File: src/rtl/rcu_control_fsm.sv
// rcu_control_fsm: multicycle control unit for the 16-bit RISC datapath.
// It sequences fetch, decode, execute, memory and write-back, and drives
// every enable and select of Complete_Datapath from the captured
// instruction fields and the Z/C flag registers.
// Optional build macro: RCU_RETIRE_CNT_EN adds the retire_cnt[15:0] output.
module rcu_control_fsm #(
  parameter bit HALT_ON_ILLEGAL = 1'b0
) (
  input  logic       clk,
  input  logic       rst,
  input  logic       start,
  input  logic [4:0] Opcode,
  input  logic [1:0] ALU_Op,
  input  logic [2:0] Rd_Addr,
  input  logic       Z_Reg,
  input  logic       C_Reg,
  output logic       PC_CE,
  output logic       PC_Add_Src,
  output logic       PC_ALU_Sel,
  output logic       Z_CE,
  output logic       C_CE,
  output logic       Rd_Reg_CE,
  output logic       ALUOut_Reg_CE,
  output logic       RF_Write_en,
  output logic       MemW_en,
  output logic       Out_R_CE,
  output logic       Rd_Rm_Sel,
  output logic       Mem_Addr_Sel,
  output logic       MemW_Data_Sel,
  output logic [1:0] PC_Sel,
  output logic [1:0] RF_Write_Data_Sel,
  output logic [1:0] Imm_Sel,
  output logic [1:0] ALU_B_Sel,
  output logic [1:0] ALU_Control,
  output logic       busy,
  output logic       halted
`ifdef RCU_RETIRE_CNT_EN
  ,
  output logic [15:0] retire_cnt
`endif
);

  typedef enum logic [3:0] {
    S_IDLE, S_PCZ, S_FETCH, S_DECODE, S_EXEC, S_MEMRD,
    S_WB, S_MEMWR, S_PCUPD, S_OUTR, S_HALT
  } state_t;

  // Instruction class, derived from opcode (and ALU_Op where it qualifies it)
  typedef enum logic [4:0] {
    K_ALU, K_ADDI, K_SUBI, K_MOV, K_LDR_I, K_LDR_R, K_STR_I, K_STR_R,
    K_CMP, K_LHI, K_LLI, K_BR, K_JMP, K_JR, K_JAL_L, K_JAL_R,
    K_OUTR, K_HLT, K_ILL
  } kind_t;

  state_t      state_reg, state_next;
  logic [4:0]  op_reg;
  logic [1:0]  alu_op_reg;
  logic [2:0]  rd_reg;
  kind_t       kind_live, kind_cap;
  logic [3:0]  cond;
  logic        taken;

  function automatic kind_t classify(input logic [4:0] op, input logic [1:0] aop);
    kind_t k;
    k = K_ILL;
    case (op)
      5'b00000: k = K_ALU;
      5'b00001: k = K_LHI;
      5'b00010: k = K_LLI;
      5'b00011: k = K_LDR_I;
      5'b00100: k = K_LDR_R;
      5'b00101: k = K_STR_I;
      5'b00110: begin
        if (aop == 2'b00)      k = K_STR_R;
        else if (aop == 2'b01) k = K_CMP;
      end
      5'b00111: k = K_ADDI;
      5'b01000: k = K_SUBI;
      5'b01011: k = K_MOV;
      5'b10000: k = K_JMP;
      5'b10001: k = K_JAL_L;
      5'b10010: k = K_JAL_R;
      5'b10011: k = K_JR;
      5'b11000, 5'b11001: k = K_BR;
      5'b11100: begin
        if (aop == 2'b00)      k = K_OUTR;
        else if (aop == 2'b01) k = K_HLT;
      end
      default: k = K_ILL;
    endcase
    return k;
  endfunction

  // DECODE routes on the live fields (they are being captured on the same
  // edge); every later state works from the captured copy only, since the
  // instruction register is overwritten by loads.
  assign kind_live = classify(Opcode, ALU_Op);
  assign kind_cap  = classify(op_reg, alu_op_reg);

  assign Mem_Addr_Sel  = 1'b0;
  assign MemW_Data_Sel = 1'b0;

  // Branch condition from the captured opcode LSB and Rd field
  assign cond = {op_reg[0], rd_reg};
  always_comb begin
    case (cond)
      4'b0000: taken = Z_Reg;
      4'b0001: taken = ~Z_Reg;
      4'b0010: taken = C_Reg;
      4'b0011: taken = ~C_Reg;
      4'b1110: taken = 1'b1;
      default: taken = 1'b0;
    endcase
  end

  // State register and instruction-field capture
  always_ff @(posedge clk) begin
    if (rst) begin
      state_reg  <= S_IDLE;
      op_reg     <= '0;
      alu_op_reg <= '0;
      rd_reg     <= '0;
    end else begin
      state_reg <= state_next;
      if (state_reg == S_DECODE) begin
        op_reg     <= Opcode;
        alu_op_reg <= ALU_Op;
        rd_reg     <= Rd_Addr;
      end
    end
  end

  // Next-state and Moore outputs
  always_comb begin
    state_next        = state_reg;
    PC_CE             = 1'b0;
    PC_Add_Src        = 1'b0;
    PC_ALU_Sel        = 1'b0;
    Z_CE              = 1'b0;
    C_CE              = 1'b0;
    Rd_Reg_CE         = 1'b0;
    ALUOut_Reg_CE     = 1'b0;
    RF_Write_en       = 1'b0;
    MemW_en           = 1'b0;
    Out_R_CE          = 1'b0;
    Rd_Rm_Sel         = 1'b0;
    PC_Sel            = 2'b00;
    RF_Write_Data_Sel = 2'b00;
    Imm_Sel           = 2'b00;
    ALU_B_Sel         = 2'b00;
    ALU_Control       = 2'b00;
    busy              = (state_reg != S_IDLE) && (state_reg != S_HALT);
    halted            = (state_reg == S_HALT);
    case (state_reg)
      S_IDLE: begin
        if (start) state_next = S_PCZ;
      end
      S_PCZ: begin
        PC_Sel     = 2'b11;
        PC_CE      = 1'b1;
        state_next = S_FETCH;
      end
      S_FETCH: begin
        PC_ALU_Sel = 1'b0;
        state_next = S_DECODE;
      end
      S_DECODE: begin
        Rd_Reg_CE = 1'b1;
        PC_CE     = 1'b1;
        case (kind_live)
          K_ALU, K_ADDI, K_SUBI, K_MOV, K_LDR_I, K_LDR_R,
          K_STR_I, K_STR_R, K_CMP:      state_next = S_EXEC;
          K_LHI, K_LLI, K_JAL_L, K_JAL_R: state_next = S_WB;
          K_BR, K_JMP, K_JR:            state_next = S_PCUPD;
          K_OUTR:                       state_next = S_OUTR;
          K_HLT:                        state_next = S_HALT;
          default: state_next = HALT_ON_ILLEGAL ? S_HALT : S_FETCH;
        endcase
      end
      S_EXEC: begin
        ALUOut_Reg_CE = 1'b1;
        Rd_Rm_Sel     = 1'b1;
        state_next    = S_WB;
        case (kind_cap)
          K_ALU: begin
            ALU_Control = alu_op_reg;
            Z_CE = 1'b1;
            C_CE = 1'b1;
          end
          K_ADDI: begin
            ALU_B_Sel = 2'b01;
            Z_CE = 1'b1;
            C_CE = 1'b1;
          end
          K_SUBI: begin
            ALU_B_Sel   = 2'b01;
            ALU_Control = 2'b10;
            Z_CE = 1'b1;
            C_CE = 1'b1;
          end
          K_MOV:   ALU_B_Sel = 2'b10;
          K_LDR_I: begin
            ALU_B_Sel  = 2'b01;
            state_next = S_MEMRD;
          end
          K_LDR_R: state_next = S_MEMRD;
          K_STR_I: begin
            ALU_B_Sel  = 2'b01;
            state_next = S_MEMWR;
          end
          K_STR_R: state_next = S_MEMWR;
          K_CMP: begin
            ALU_Control = 2'b10;
            Z_CE = 1'b1;
            C_CE = 1'b1;
            state_next = S_FETCH;
          end
          default: state_next = S_FETCH;
        endcase
      end
      S_MEMRD: begin
        PC_ALU_Sel = 1'b1;
        state_next = S_WB;
      end
      S_MEMWR: begin
        PC_ALU_Sel = 1'b1;
        MemW_en    = 1'b1;
        state_next = S_FETCH;
      end
      S_WB: begin
        RF_Write_en = 1'b1;
        state_next  = S_FETCH;
        case (kind_cap)
          K_LHI: begin
            RF_Write_Data_Sel = 2'b01;
            Imm_Sel = 2'b11;
          end
          K_LLI: begin
            RF_Write_Data_Sel = 2'b01;
            Imm_Sel = 2'b10;
          end
          K_JAL_L, K_JAL_R: begin
            RF_Write_Data_Sel = 2'b11;
            state_next = S_PCUPD;
          end
          K_LDR_I, K_LDR_R: RF_Write_Data_Sel = 2'b00;
          default: RF_Write_Data_Sel = 2'b10;
        endcase
      end
      S_PCUPD: begin
        state_next = S_FETCH;
        case (kind_cap)
          K_BR: begin
            if (taken) begin
              PC_Add_Src = 1'b1;
              Imm_Sel    = 2'b01;
              PC_CE      = 1'b1;
            end
          end
          K_JAL_L: begin
            PC_Add_Src = 1'b1;
            Imm_Sel    = 2'b01;
            PC_CE      = 1'b1;
          end
          K_JMP: begin
            PC_Sel = 2'b01;
            PC_CE  = 1'b1;
          end
          K_JR: begin
            PC_Sel = 2'b10;
            PC_CE  = 1'b1;
          end
          K_JAL_R: begin
            PC_Sel    = 2'b10;
            Rd_Rm_Sel = 1'b1;
            PC_CE     = 1'b1;
          end
          default: PC_CE = 1'b0;
        endcase
      end
      S_OUTR: begin
        Rd_Rm_Sel  = 1'b1;
        Out_R_CE   = 1'b1;
        state_next = S_FETCH;
      end
      S_HALT: begin
        state_next = S_HALT;
      end
      default: state_next = S_IDLE;
    endcase
  end

`ifdef RCU_RETIRE_CNT_EN
  logic [15:0] retire_cnt_reg;
  logic        retire;

  // An instruction retires on the cycle that hands control back to FETCH
  // (or enters HALT); PCZ also goes to FETCH but is not an instruction.
  assign retire = (state_reg != S_PCZ) && (state_reg != S_HALT) &&
                  (state_reg != S_IDLE) &&
                  ((state_next == S_FETCH) || (state_next == S_HALT));

  // Retired-instruction counter, wrapping at 16 bits
  always_ff @(posedge clk) begin
    if (rst || (state_reg == S_PCZ)) retire_cnt_reg <= '0;
    else if (retire)                 retire_cnt_reg <= retire_cnt_reg + 16'd1;
  end

  assign retire_cnt = retire_cnt_reg;
`endif

endmodule

File: config.mk
export PLATFORM = asap7
export DESIGN_NAME = rcu_control_fsm
export DESIGN_NICKNAME = d
export VERILOG_FILES = /design/src/rtl/rcu_control_fsm.sv
export SDC_FILE = /design/constraint.sdc
export NUM_CORES = 1
export LEC_CHECK = 0
export BUFFER_PORTS_ARGS = -buffer_cell BUFx2_ASAP7_75t_R
export CORE_MARGIN = 1
export CORE_UTILIZATION = 40
export CORNER = BC
export DETAILED_ROUTE_END_ITERATION = 12
export PLACE_DENSITY = 0.72
export SLEW_MARGIN = 20
export SYNTH_ARGS = -nofsm -noshare
export SYNTH_HDL_FRONTEND = slang
export SYNTH_SLANG_ARGS = --single-unit
File: constraint.sdc
# times in ps, capacitances in fF
create_clock -name clk -period 190 [get_ports clk]
set_input_delay 38 -clock clk [delete_from_list [all_inputs] [get_ports clk]]
set_output_delay 38 -clock clk [all_outputs]
set_load 5 [all_outputs]
==> impl_metrics.yaml, run 1 <==
routing:
  num_vias: 2640
  m4_length_um: 52
  viasPerCell: 6.44
  drc: 0
  drtIter0Drc: 57
  m2Wirelength_um: 252
  drtAntennaViolNets: 0
  wl_m3_um: 377
  wl_per_cell_um: 1.70
  drt-total-wl_um: 698
  dr.pass1.iters: 4
final_layout:
  fill_cells: 301
  syn_to_final_growth_pct: 65.8
  final_core_util_pct: 67.7
  n_antenna_cell: 0
  final_nets: 368
  final_cell_mix: "BUFx3, BUFx6f, AND3x1, INVx1, AO21x1"
  largest_reg_flops: 5
  final_layout_size_suffix_gt1_share_pct: 63.1
  multi_input_area_um2: 20.0
  final_common_cell: "BUFx3"
  final_area_um2: 41.8
  seqCellArea_um2: 4.16
critical_path:
  path_max_fanout: 2
  startpoint_type: "flop"
  timing.critical_path.buf_inv: 1
  path_class: "flop to output pin"
  crit_path_end_kind: "output pin"
  rrSetupSlack_ps: -14
  r2r-start: "op_reg[1]$_SDFFE_PP0P_"
  worstPathRequired_ps: 152
  cpMaxStageDelayCell: "DFFHQNx1"
  reg2reg_depth: 10
  path_delay_family: "simple AND/OR/NAND/NOR gates"
  r2r_end: "state_reg[2]$_SDFFE_PP0P_"
  crit_chain: "AND2x2, AO21x1, XNOR2x2, AO32x1, AND5x1, OR2x2, AO21x2, BUFx6f"
  arrival_ps: 219
  slowest_delay_ps: 41
global_routing:
  gr-usage-m2_pct: 18.0
  grt_start_max_net_pins: 14
  overflow: 0
  grt_util_m3_pct: 20.4
  grt_pass1_wl_mm: 1.15
  grt_pass1_vias: 2522
  grt_usage_pct: 8.76
  busiest_layer: "M3"
  grt_use_m4_pct: 1.20
synthesis:
  syn_inst: 235
  yosysWarnings: 1
  ys_types: 34
  syn_area_um2: 25.2
  synth_seq_cells: 14
  synth.avg_cell_area_um2: 0.107
  yosysSeqAreaShare_pct: 16.2
place:
  gp_congestion: 0.619
  pre_cts_ws_ps: -43.6
  portBuffers: 37
  dpl-instance-area_um2: 35.5
  hpwlAfterDp_um: 510
floorplan:
  dieWidth_um: 9.94
  die_y_um: 9.94
  initial_core_util_pct: 40.8
  die_area_um2: 98.8
  num_io_pins: 40
  rows: 29
  core_area_um2: 61.7
timing:
  period_share_pct: 135
  hold_viol: 0
  fin_crit_ps: 257
  slew_viol_final: 0
  finalWorstSetupSlack_ps: -67.1
  setup_violations: 26
  worstMarginPinSlew_ps: 40.5
  relSlewSlack_pct: 87.4
  holdWs_ps: 24.6
  rsz0062_at_grt: "yes"
  max_freq_ghz: 3.89
  worst_clock_skew_ps: 2.11
cts:
  htree_levels: 1
  clkLatencyLatePin_ps: 31
  cts.clk_slew.worst_paths_ps: 20
  cts_tree: "built"
  cts_num_sinks: 14
  cts_made_buffers: 3
  clockBufferDepth: 2
  cts_root_buf: "BUFx2"
run:
  cap_violations: 0
power:
  finalPower_mw: 0.456
  cellPowerDensity_mw_per_mm2: 10900
  vdd_drop_max_v: 0.00310
  p_leak_nw: 36.8
worst_hold_path:
  hold_path.class: "input port to flop"
  holdPathStages: 2
  whs_endpoint: "rd_reg[0]$_SDFFE_PP0P_"
  hold_start: "Rd_Addr[0]"
outcome:
  status: "complete, but fails checks"
  violations: "negative setup slack"
==> synthesized netlist by cell type <==
| library cell | count | area share, % |
|---|---|---|
| AND3x1 | 27 | 9.4 |
| INVx1 | 26 | 4.5 |
| AO21x1 | 19 | 6.6 |
| OA211x2 | 16 | 7.4 |
| OR3x1 | 15 | 5.2 |
| BUFx2 | 14 | 4.0 |
| DFFHQNx1 | 14 | 16 |
| AND2x2 | 12 | 4.2 |
| NAND2x1 | 12 | 4.2 |
| OA21x2 | 9 | 3.6 |
| AO32x1 | 7 | 3.2 |
| NOR2x1 | 7 | 2.4 |
| AND5x1 | 5 | 2.3 |
| BUFx3 | 5 | 1.7 |
| OR2x2 | 5 | 1.7 |
| AO221x1 | 4 | 2.3 |
| AOI21x1 | 4 | 1.9 |
| OR4x1 | 4 | 1.6 |
| XNOR2x2 | 4 | 2.5 |
| AND4x1 | 3 | 1.2 |
| AO22x1 | 3 | 1.6 |
| AO31x2 | 3 | 2.8 |
| OAI21x1 | 3 | 1.4 |
| AOI211x1 | 2 | 1.4 |
| INVx2 | 2 | 0.46 |
| XOR2x2 | 2 | 1.3 |
| AO22x2 | 1 | 0.58 |
| AOI221x1 | 1 | 0.81 |
| BUFx12f | 1 | 1.0 |
| BUFx4f | 1 | 0.46 |
| BUFx6f | 1 | 0.58 |
| NAND2x2 | 1 | 0.58 |
| NOR3x1 | 1 | 0.64 |
| TIELOx1 | 1 | 0.17 |
==> per-layer routing <==
metal / share of wire (%) / vias up
M7: 0 / -
M6: 0 / 0
M5: 2.1 / 0
M4: 7.4 / 14
M3: 54 / 128
M2: 36 / 1420
M1: - / 1078
==> worst max-delay path by stage <==
stage	endpoint	start	slack, ps	cells past startpoint
floorplan	Imm_Sel[0]	Z_Reg	-23	7
global placement	Imm_Sel[0]	Z_Reg	-41	9
detailed placement	Imm_Sel[0]	Z_Reg	-44	9
CTS	Imm_Sel[0]	rd_reg[1]$_SDFFE_PP0P_	-65	8
global route	Imm_Sel[0]	rd_reg[1]$_SDFFE_PP0P_	-72	8
finish	Imm_Sel[0]	rd_reg[1]$_SDFFE_PP0P_	-67	8
==> repair_timing <==
item                                    4_1_cts  5_1_grt
hold buffers                                  0        0
endpoints found under the setup margin       25       27
pin swaps                                    32       18
gates resized for setup                      89       24
setup buffers                                18       11
==> cells by family after synthesis <==
group                     count (synthesis)  share of synthesized area, %
AOI/OAI and AO/OA                        72                          33.5
DFF                                      14                          16.2
and+or+nand+nor                          92                          33.4
buffers and inverters                    50                          12.8
xor gates and xnor gates                  6                          3.82
other                                     1                         0.174
==> power by group <==
group,switching (mW),total (mW),internal [mW]
registers,0.00746,0.129,0.122
clock network,0.0368,0.0708,0.0340
logic,0.110,0.256,0.146
==> per-stage QoR <==
| stage | TNS [ps] | std cells |
|---|---|---|
| floorplan | -99.2 | 236 |
| global placement | -338 | 385 |
| detailed placement | -361 | 385 |
| CTS | -798 | 403 |
| global route | -1006 | 410 |
| finish | -885 | 410 |
==> area by class of cell <==
class / instances / area share (%)
tie cells: 2 / 0.209
flip-flops and latches: 14 / 9.94
well taps: 58 / 4.05
repair buffers: 134 / 33.6
multi-input cells: 170 / 47.9
inverters: 28 / 3.52
clock buffers: 4 / 0.802
No activity file was read; power rests on OpenSTA's default activity.
==> run 2, diff against run 1 <==
Settings changed: MAX_ROUTING_LAYER from default to M5, SLEW_MARGIN 20 to default.
==> run 2 against run 1 <==
  * The flow still finishes with violations (negative setup slack)
  * Flip-flop and latch count did not move
  * Via count did not move
  * Largest power group unchanged
  * Sequential share of layout area barely moved
==> impl_metrics.yaml, run 2 (synthesized netlist as in run 1, its figures left out) <==
floorplan:
  core_area_um2: 61.7
  num_io_pins: 40
  rows: 29
  die_area_um2: 98.8
  dieWidth_um: 9.94
  die_y_um: 9.94
  initial_core_util_pct: 40.8
timing:
  slew_viol_final: 0
  worst_clock_skew_ps: 2.05
  relSlewSlack_pct: 87.0
  period_share_pct: 135
  tns_ps: -864
  hold_viol: 0
  finalWorstSetupSlack_ps: -66.1
  max_freq_ghz: 3.90
  worstMarginPinSlew_ps: 41.6
  rsz0062_at_grt: "yes"
  fin_crit_ps: 256
  setup_violations: 29
worst_hold_path:
  hold_path.class: "input port to flop"
cts:
  cts_tree: "built"
  cts_root_buf: "BUFx2"
  cts_made_buffers: 3
  cts_num_sinks: 14
  clkLatencyLatePin_ps: 31
  clockBufferDepth: 2
  htree_levels: 1
  postCtsHoldBufs: 0
  cts.clk_slew.worst_paths_ps: 19
place:
  portBuffers: 37
  hpwlAfterDp_um: 509
  gp_congestion: 0.645
  dpl-instance-area_um2: 35.5
final_layout:
  final_layout_size_suffix_gt1_share_pct: 62.7
  final_nets: 370
  final_common_cell: "BUFx3"
  final_area_um2: 41.8
  largest_reg_flops: 5
  syn_to_final_growth_pct: 65.9
  final_cell_mix: "BUFx3, BUFx6f, AND3x1, INVx1, AO21x1"
  n_antenna_cell: 0
routing:
  drtIter0Drc: 41
  dr.pass1.iters: 4
  viasPerCell: 6.41
  drt-total-wl_um: 703
  wl_per_cell_um: 1.71
  drc: 0
  num_vias: 2640
  drtAntennaViolNets: 0
power:
  vdd_drop_max_v: 0.00327
  cellPowerDensity_mw_per_mm2: 10700
  p_leak_nw: 36.9
critical_path:
  startpoint_type: "flop"
  arrival_ps: 218
  path_class: "flop to output pin"
  crit_path_end_kind: "output pin"
  path_max_fanout: 2
  worstPathRequired_ps: 152
outcome:
  status: "complete, but fails checks"
  violations: "negative setup slack"
global_routing:
  grt_pass1_vias: 2523
  grt_usage_pct: 11.4
  grt_pass1_wl_mm: 1.14
  grt_start_max_net_pins: 14
  overflow: 0
run:
  cap_violations: 0
[run 2: power breakdown]
group	switching [mW]	internal [mW]	leakage, nW
clock	0.0367	0.0339	0.217
sequential	0.00725	0.122	2.52
combinational	0.110	0.140	34.1
[run 2: worst paths after layout]
path | from | endpoint | slack [ps] | cells after the start
setup / recovery | rd_reg[1]$_SDFFE_PP0P_ | Imm_Sel[0] | -66 | 8
hold / removal | Rd_Addr[0] | rd_reg[0]$_SDFFE_PP0P_ | 25 | 2
setup reg to reg | state_reg[1]$_SDFFE_PP0P_ | state_reg[3]$_SDFFE_PP0P_ | -17 | 10
hold reg to reg | alu_op_reg[1]$_SDFFE_PP0P_ | alu_op_reg[1]$_SDFFE_PP0P_ | 69 | 3
[run 2: layer usage]
layer | global-route usage (%) | routed length [um]
M7 | - | 0
M5 | 2.07 | 11
M3 | 21.3 | 394
M2 | 17.5 | 258
M6 | - | 0
M4 | 0.620 | 38
[run 2: stage by stage]
stage / setup slack (ps) / hold WS (ps) / std cells / power [mW] / utilization, %
finish: -66.1 / 24.6 / 412 / 0.449 / 67.8
global route: -70.9 / 23.2 / 412 / 0.462 / 67.8
CTS: -65.0 / 24.7 / 407 / 0.442 / 66.1
detailed placement: -43.7 / 60.6 / 385 / 0.339 / 57.5
global placement: -41.3 / 60.5 / 385 / 0.337 / 57.5
floorplan: -22.9 / 44.6 / 236 / 0.278 / -
[run 2: worst max-delay path: stages (launching register included)]
cell      delay [ps]
DFFHQNx1          40
AND2x2            18
AO21x1            16
XNOR2x2           20
AO32x1            17
AND5x1            29
OR2x2             17
AO21x2            13
BUFx6f            14
[run 2: area by class of cell]
cell class	instances	area, um^2
fill	295	19.9
multi-input combinational	170	19.9
timing repair buffer	136	14.2
sequential	14	4.16
tap	58	1.69
inverter	28	1.44
clock buffer	4	0.335
tie	2	0.0875
[run 2: repair_timing]
action,4_1_cts,5_1_grt
resized for setup,91,23
setup endpoints to repair,26,31
cloned,1,0
setup buffers,21,10
pin swaps,29,18
==> run 3, diff against run 2 <==
Settings changed: ABC_AREA from default to 1, PLACE_DENSITY 0.72 to 0.71.
==> run 3 against run 2 <==
  * The flow still finishes with violations (negative setup slack)
  * Count of clock-buffer cells in the layout unchanged
  * Worst hold slack worse by 9.4 ps
  * Die area up 9.6%
  * Total power up 18%
  * Clock skew up 0.19 ps
  * Flip-flop and latch count unchanged
  * Combinational power up 28%
  * Non-clock buffer count down 25
  * Routed wire length down 15%
  * Critical path depth down 2
  * Final cell count up 2.4%
==> impl_metrics.yaml, run 3 <==
critical_path:
  r2r-start: "op_reg[1]$_SDFFE_PP0P_"
  path_class: "flop to output pin"
  arrival_ps: 198
  worstPathRequired_ps: 152
  startpoint: "op_reg[3]$_SDFFE_PP0P_"
  crit_path_end_kind: "output pin"
  path_max_fanout: 7
  startpoint_type: "flop"
final_layout:
  final_core_util_pct: 60.5
  final_area_um2: 41.0
  final_layout_size_suffix_gt1_share_pct: 56.9
  n_antenna_cell: 0
  syn_to_final_growth_pct: 45.1
  final_common_cell: "BUFx3"
  final_cell_mix: "BUFx3, NAND2x1, INVx1, BUFx6f"
  final_nets: 378
  stdcell_count: 422
  largest_reg_flops: 5
synthesis:
  synth_top_cells_by_area: "DFFHQNx1, NAND2x1, NOR2x1"
  yosysMostFrequentCell: "NAND2x1"
  yosysSeqAreaShare_pct: 14.5
  yosysWarnings: 1
  synth_top_area_share_pct: 14.5
  ys_top_cells_by_count: "NAND2x1, INVx1, NOR2x1"
  syn_inst: 263
  synth_seq_cells: 14
  synth-async-reset-ratio_pct: 0
  synth-main-ff-cell: "DFFHQNx1"
  synth.avg_cell_area_um2: 0.107
  synth_top_cell_by_area: "DFFHQNx1"
  ys_types: 36
  syn_area_um2: 28.2
floorplan:
  rows: 30
  die_y_um: 10.4
  initial_core_util_pct: 41.7
  num_io_pins: 40
  die_area_um2: 108
  dieWidth_um: 10.4
  core_area_um2: 67.8
timing:
  slew_viol_final: 0
  relSlewSlack_pct: 85.0
  hold_viol: 0
  finalWorstSetupSlack_ps: -46.1
  rsz0062_at_grt: "yes"
  setup_violations: 22
  max_freq_ghz: 4.23
  period_share_pct: 124
  fin_crit_ps: 236
  worst_clock_skew_ps: 2.24
  worstMarginPinSlew_ps: 47.9
  tns_ps: -593
global_routing:
  grt_pass1_wl_mm: 1.08
  grt_usage_pct: 9.50
  overflow: 0
  grt_pass1_vias: 2465
  grt_start_max_net_pins: 13
routing:
  drtIter0Drc: 23
  wl_m3_um: 314
  drt-total-wl_um: 600
  drtAntennaViolNets: 0
  num_vias: 2468
  dr.pass1.iters: 3
  m2Wirelength_um: 237
  wl_per_cell_um: 1.42
  drc: 0
  m4_length_um: 34
  viasPerCell: 5.85
run:
  cap_violations: 0
power:
  finalPower_mw: 0.529
  p_leak_nw: 34.1
  vdd_drop_max_v: 0.00280
  cellPowerDensity_mw_per_mm2: 12900
outcome:
  status: "complete, but fails checks"
  violations: "negative setup slack"
worst_hold_path:
  hold_start: "rst"
  hold_path.class: "input port to flop"
place:
  portBuffers: 37
  place_inst: 404
  hpwlAfterDp_um: 508
  gp_congestion: 0.630
  dpl-instance-area_um2: 36.9
cts:
  htree_levels: 1
  clockBufferDepth: 2
  cts_num_sinks: 14
  cts.clk_slew.worst_paths_ps: 19
  cts_root_buf: "BUFx2"
  postCtsHoldBufs: 0
  cts_made_buffers: 3
  cts_tree: "built"
  clkLatencyLatePin_ps: 31
-- run 3: area by class of cell --
class / instances / area [um^2]
Clock buffer: 4 / 0.335
Fill cell: 359 / 26.8
Inverter: 36 / 1.88
Multi-Input combinational cell: 195 / 22.0
Sequential cell: 14 / 4.16
Tap cell: 60 / 1.75
Tie cell: 2 / 0.0875
Timing Repair Buffer: 111 / 10.7
-- run 3: report_power, final --
part	switching [mW]	internal (mW)	total [mW]
Combinational	0.165	0.156	0.321
Clock	0.0363	0.0339	0.0702
Sequential	0.0102	0.128	0.138
-- run 3: cells by family after synthesis --
family | count (synthesis) | synth area share, %
simple gates | 126 | 45.8
compound gates | 67 | 26.0
buf+inv | 53 | 12.4
flops | 14 | 14.5
xor+xnor | 2 | 1.19
other cells | 1 | 0.155
-- run 3: metal layers --
layer  up-vias  share of wire [%]  track usage [%]
M3         109                 52             16.4
M1        1049                  -                -
M4          14                5.7            0.517
M7           -                  0                -
M6           0                  0                -
M2        1296                 40             16.2
M5           0                2.2             1.84
-- run 3: timing repair --
action / CTS / global route
setup buffers: 14 / 7
endpoints found under the setup margin: 22 / 31
pin swaps: 19 / 10
resized for setup: 82 / 4
endpoints found under the hold margin: 0 / 0
-- run 3: worst paths after layout --
kind / endpoint / slack, ps / cells past startpoint
setup / recovery: Imm_Sel[0] / -46 / 6
hold / removal: state_reg[1]$_SDFFE_PP0P_ / 15 / 2
setup reg to reg: state_reg[1]$_SDFFE_PP0P_ / 6 / 10
hold reg to reg: rd_reg[2]$_SDFFE_PP0P_ / 61 / 2
-- run 3: through the flow --
step	setup WS, ps	hold WS (ps)
finish	-46.1	15.3
global route	-52.5	14.7
CTS	-47.7	14.9
detailed placement	-17.5	50.2
global placement	-12.7	50.2
floorplan	-12.5	32.7
-- run 3: critical path, stage by stage (launching register included) --
cell and delay [ps]:
DFFHQNx2 55, AND2x2 26, OA21x2 15, AO32x1 21, OR3x1 22, OAI21x1 9, BUFx3 17
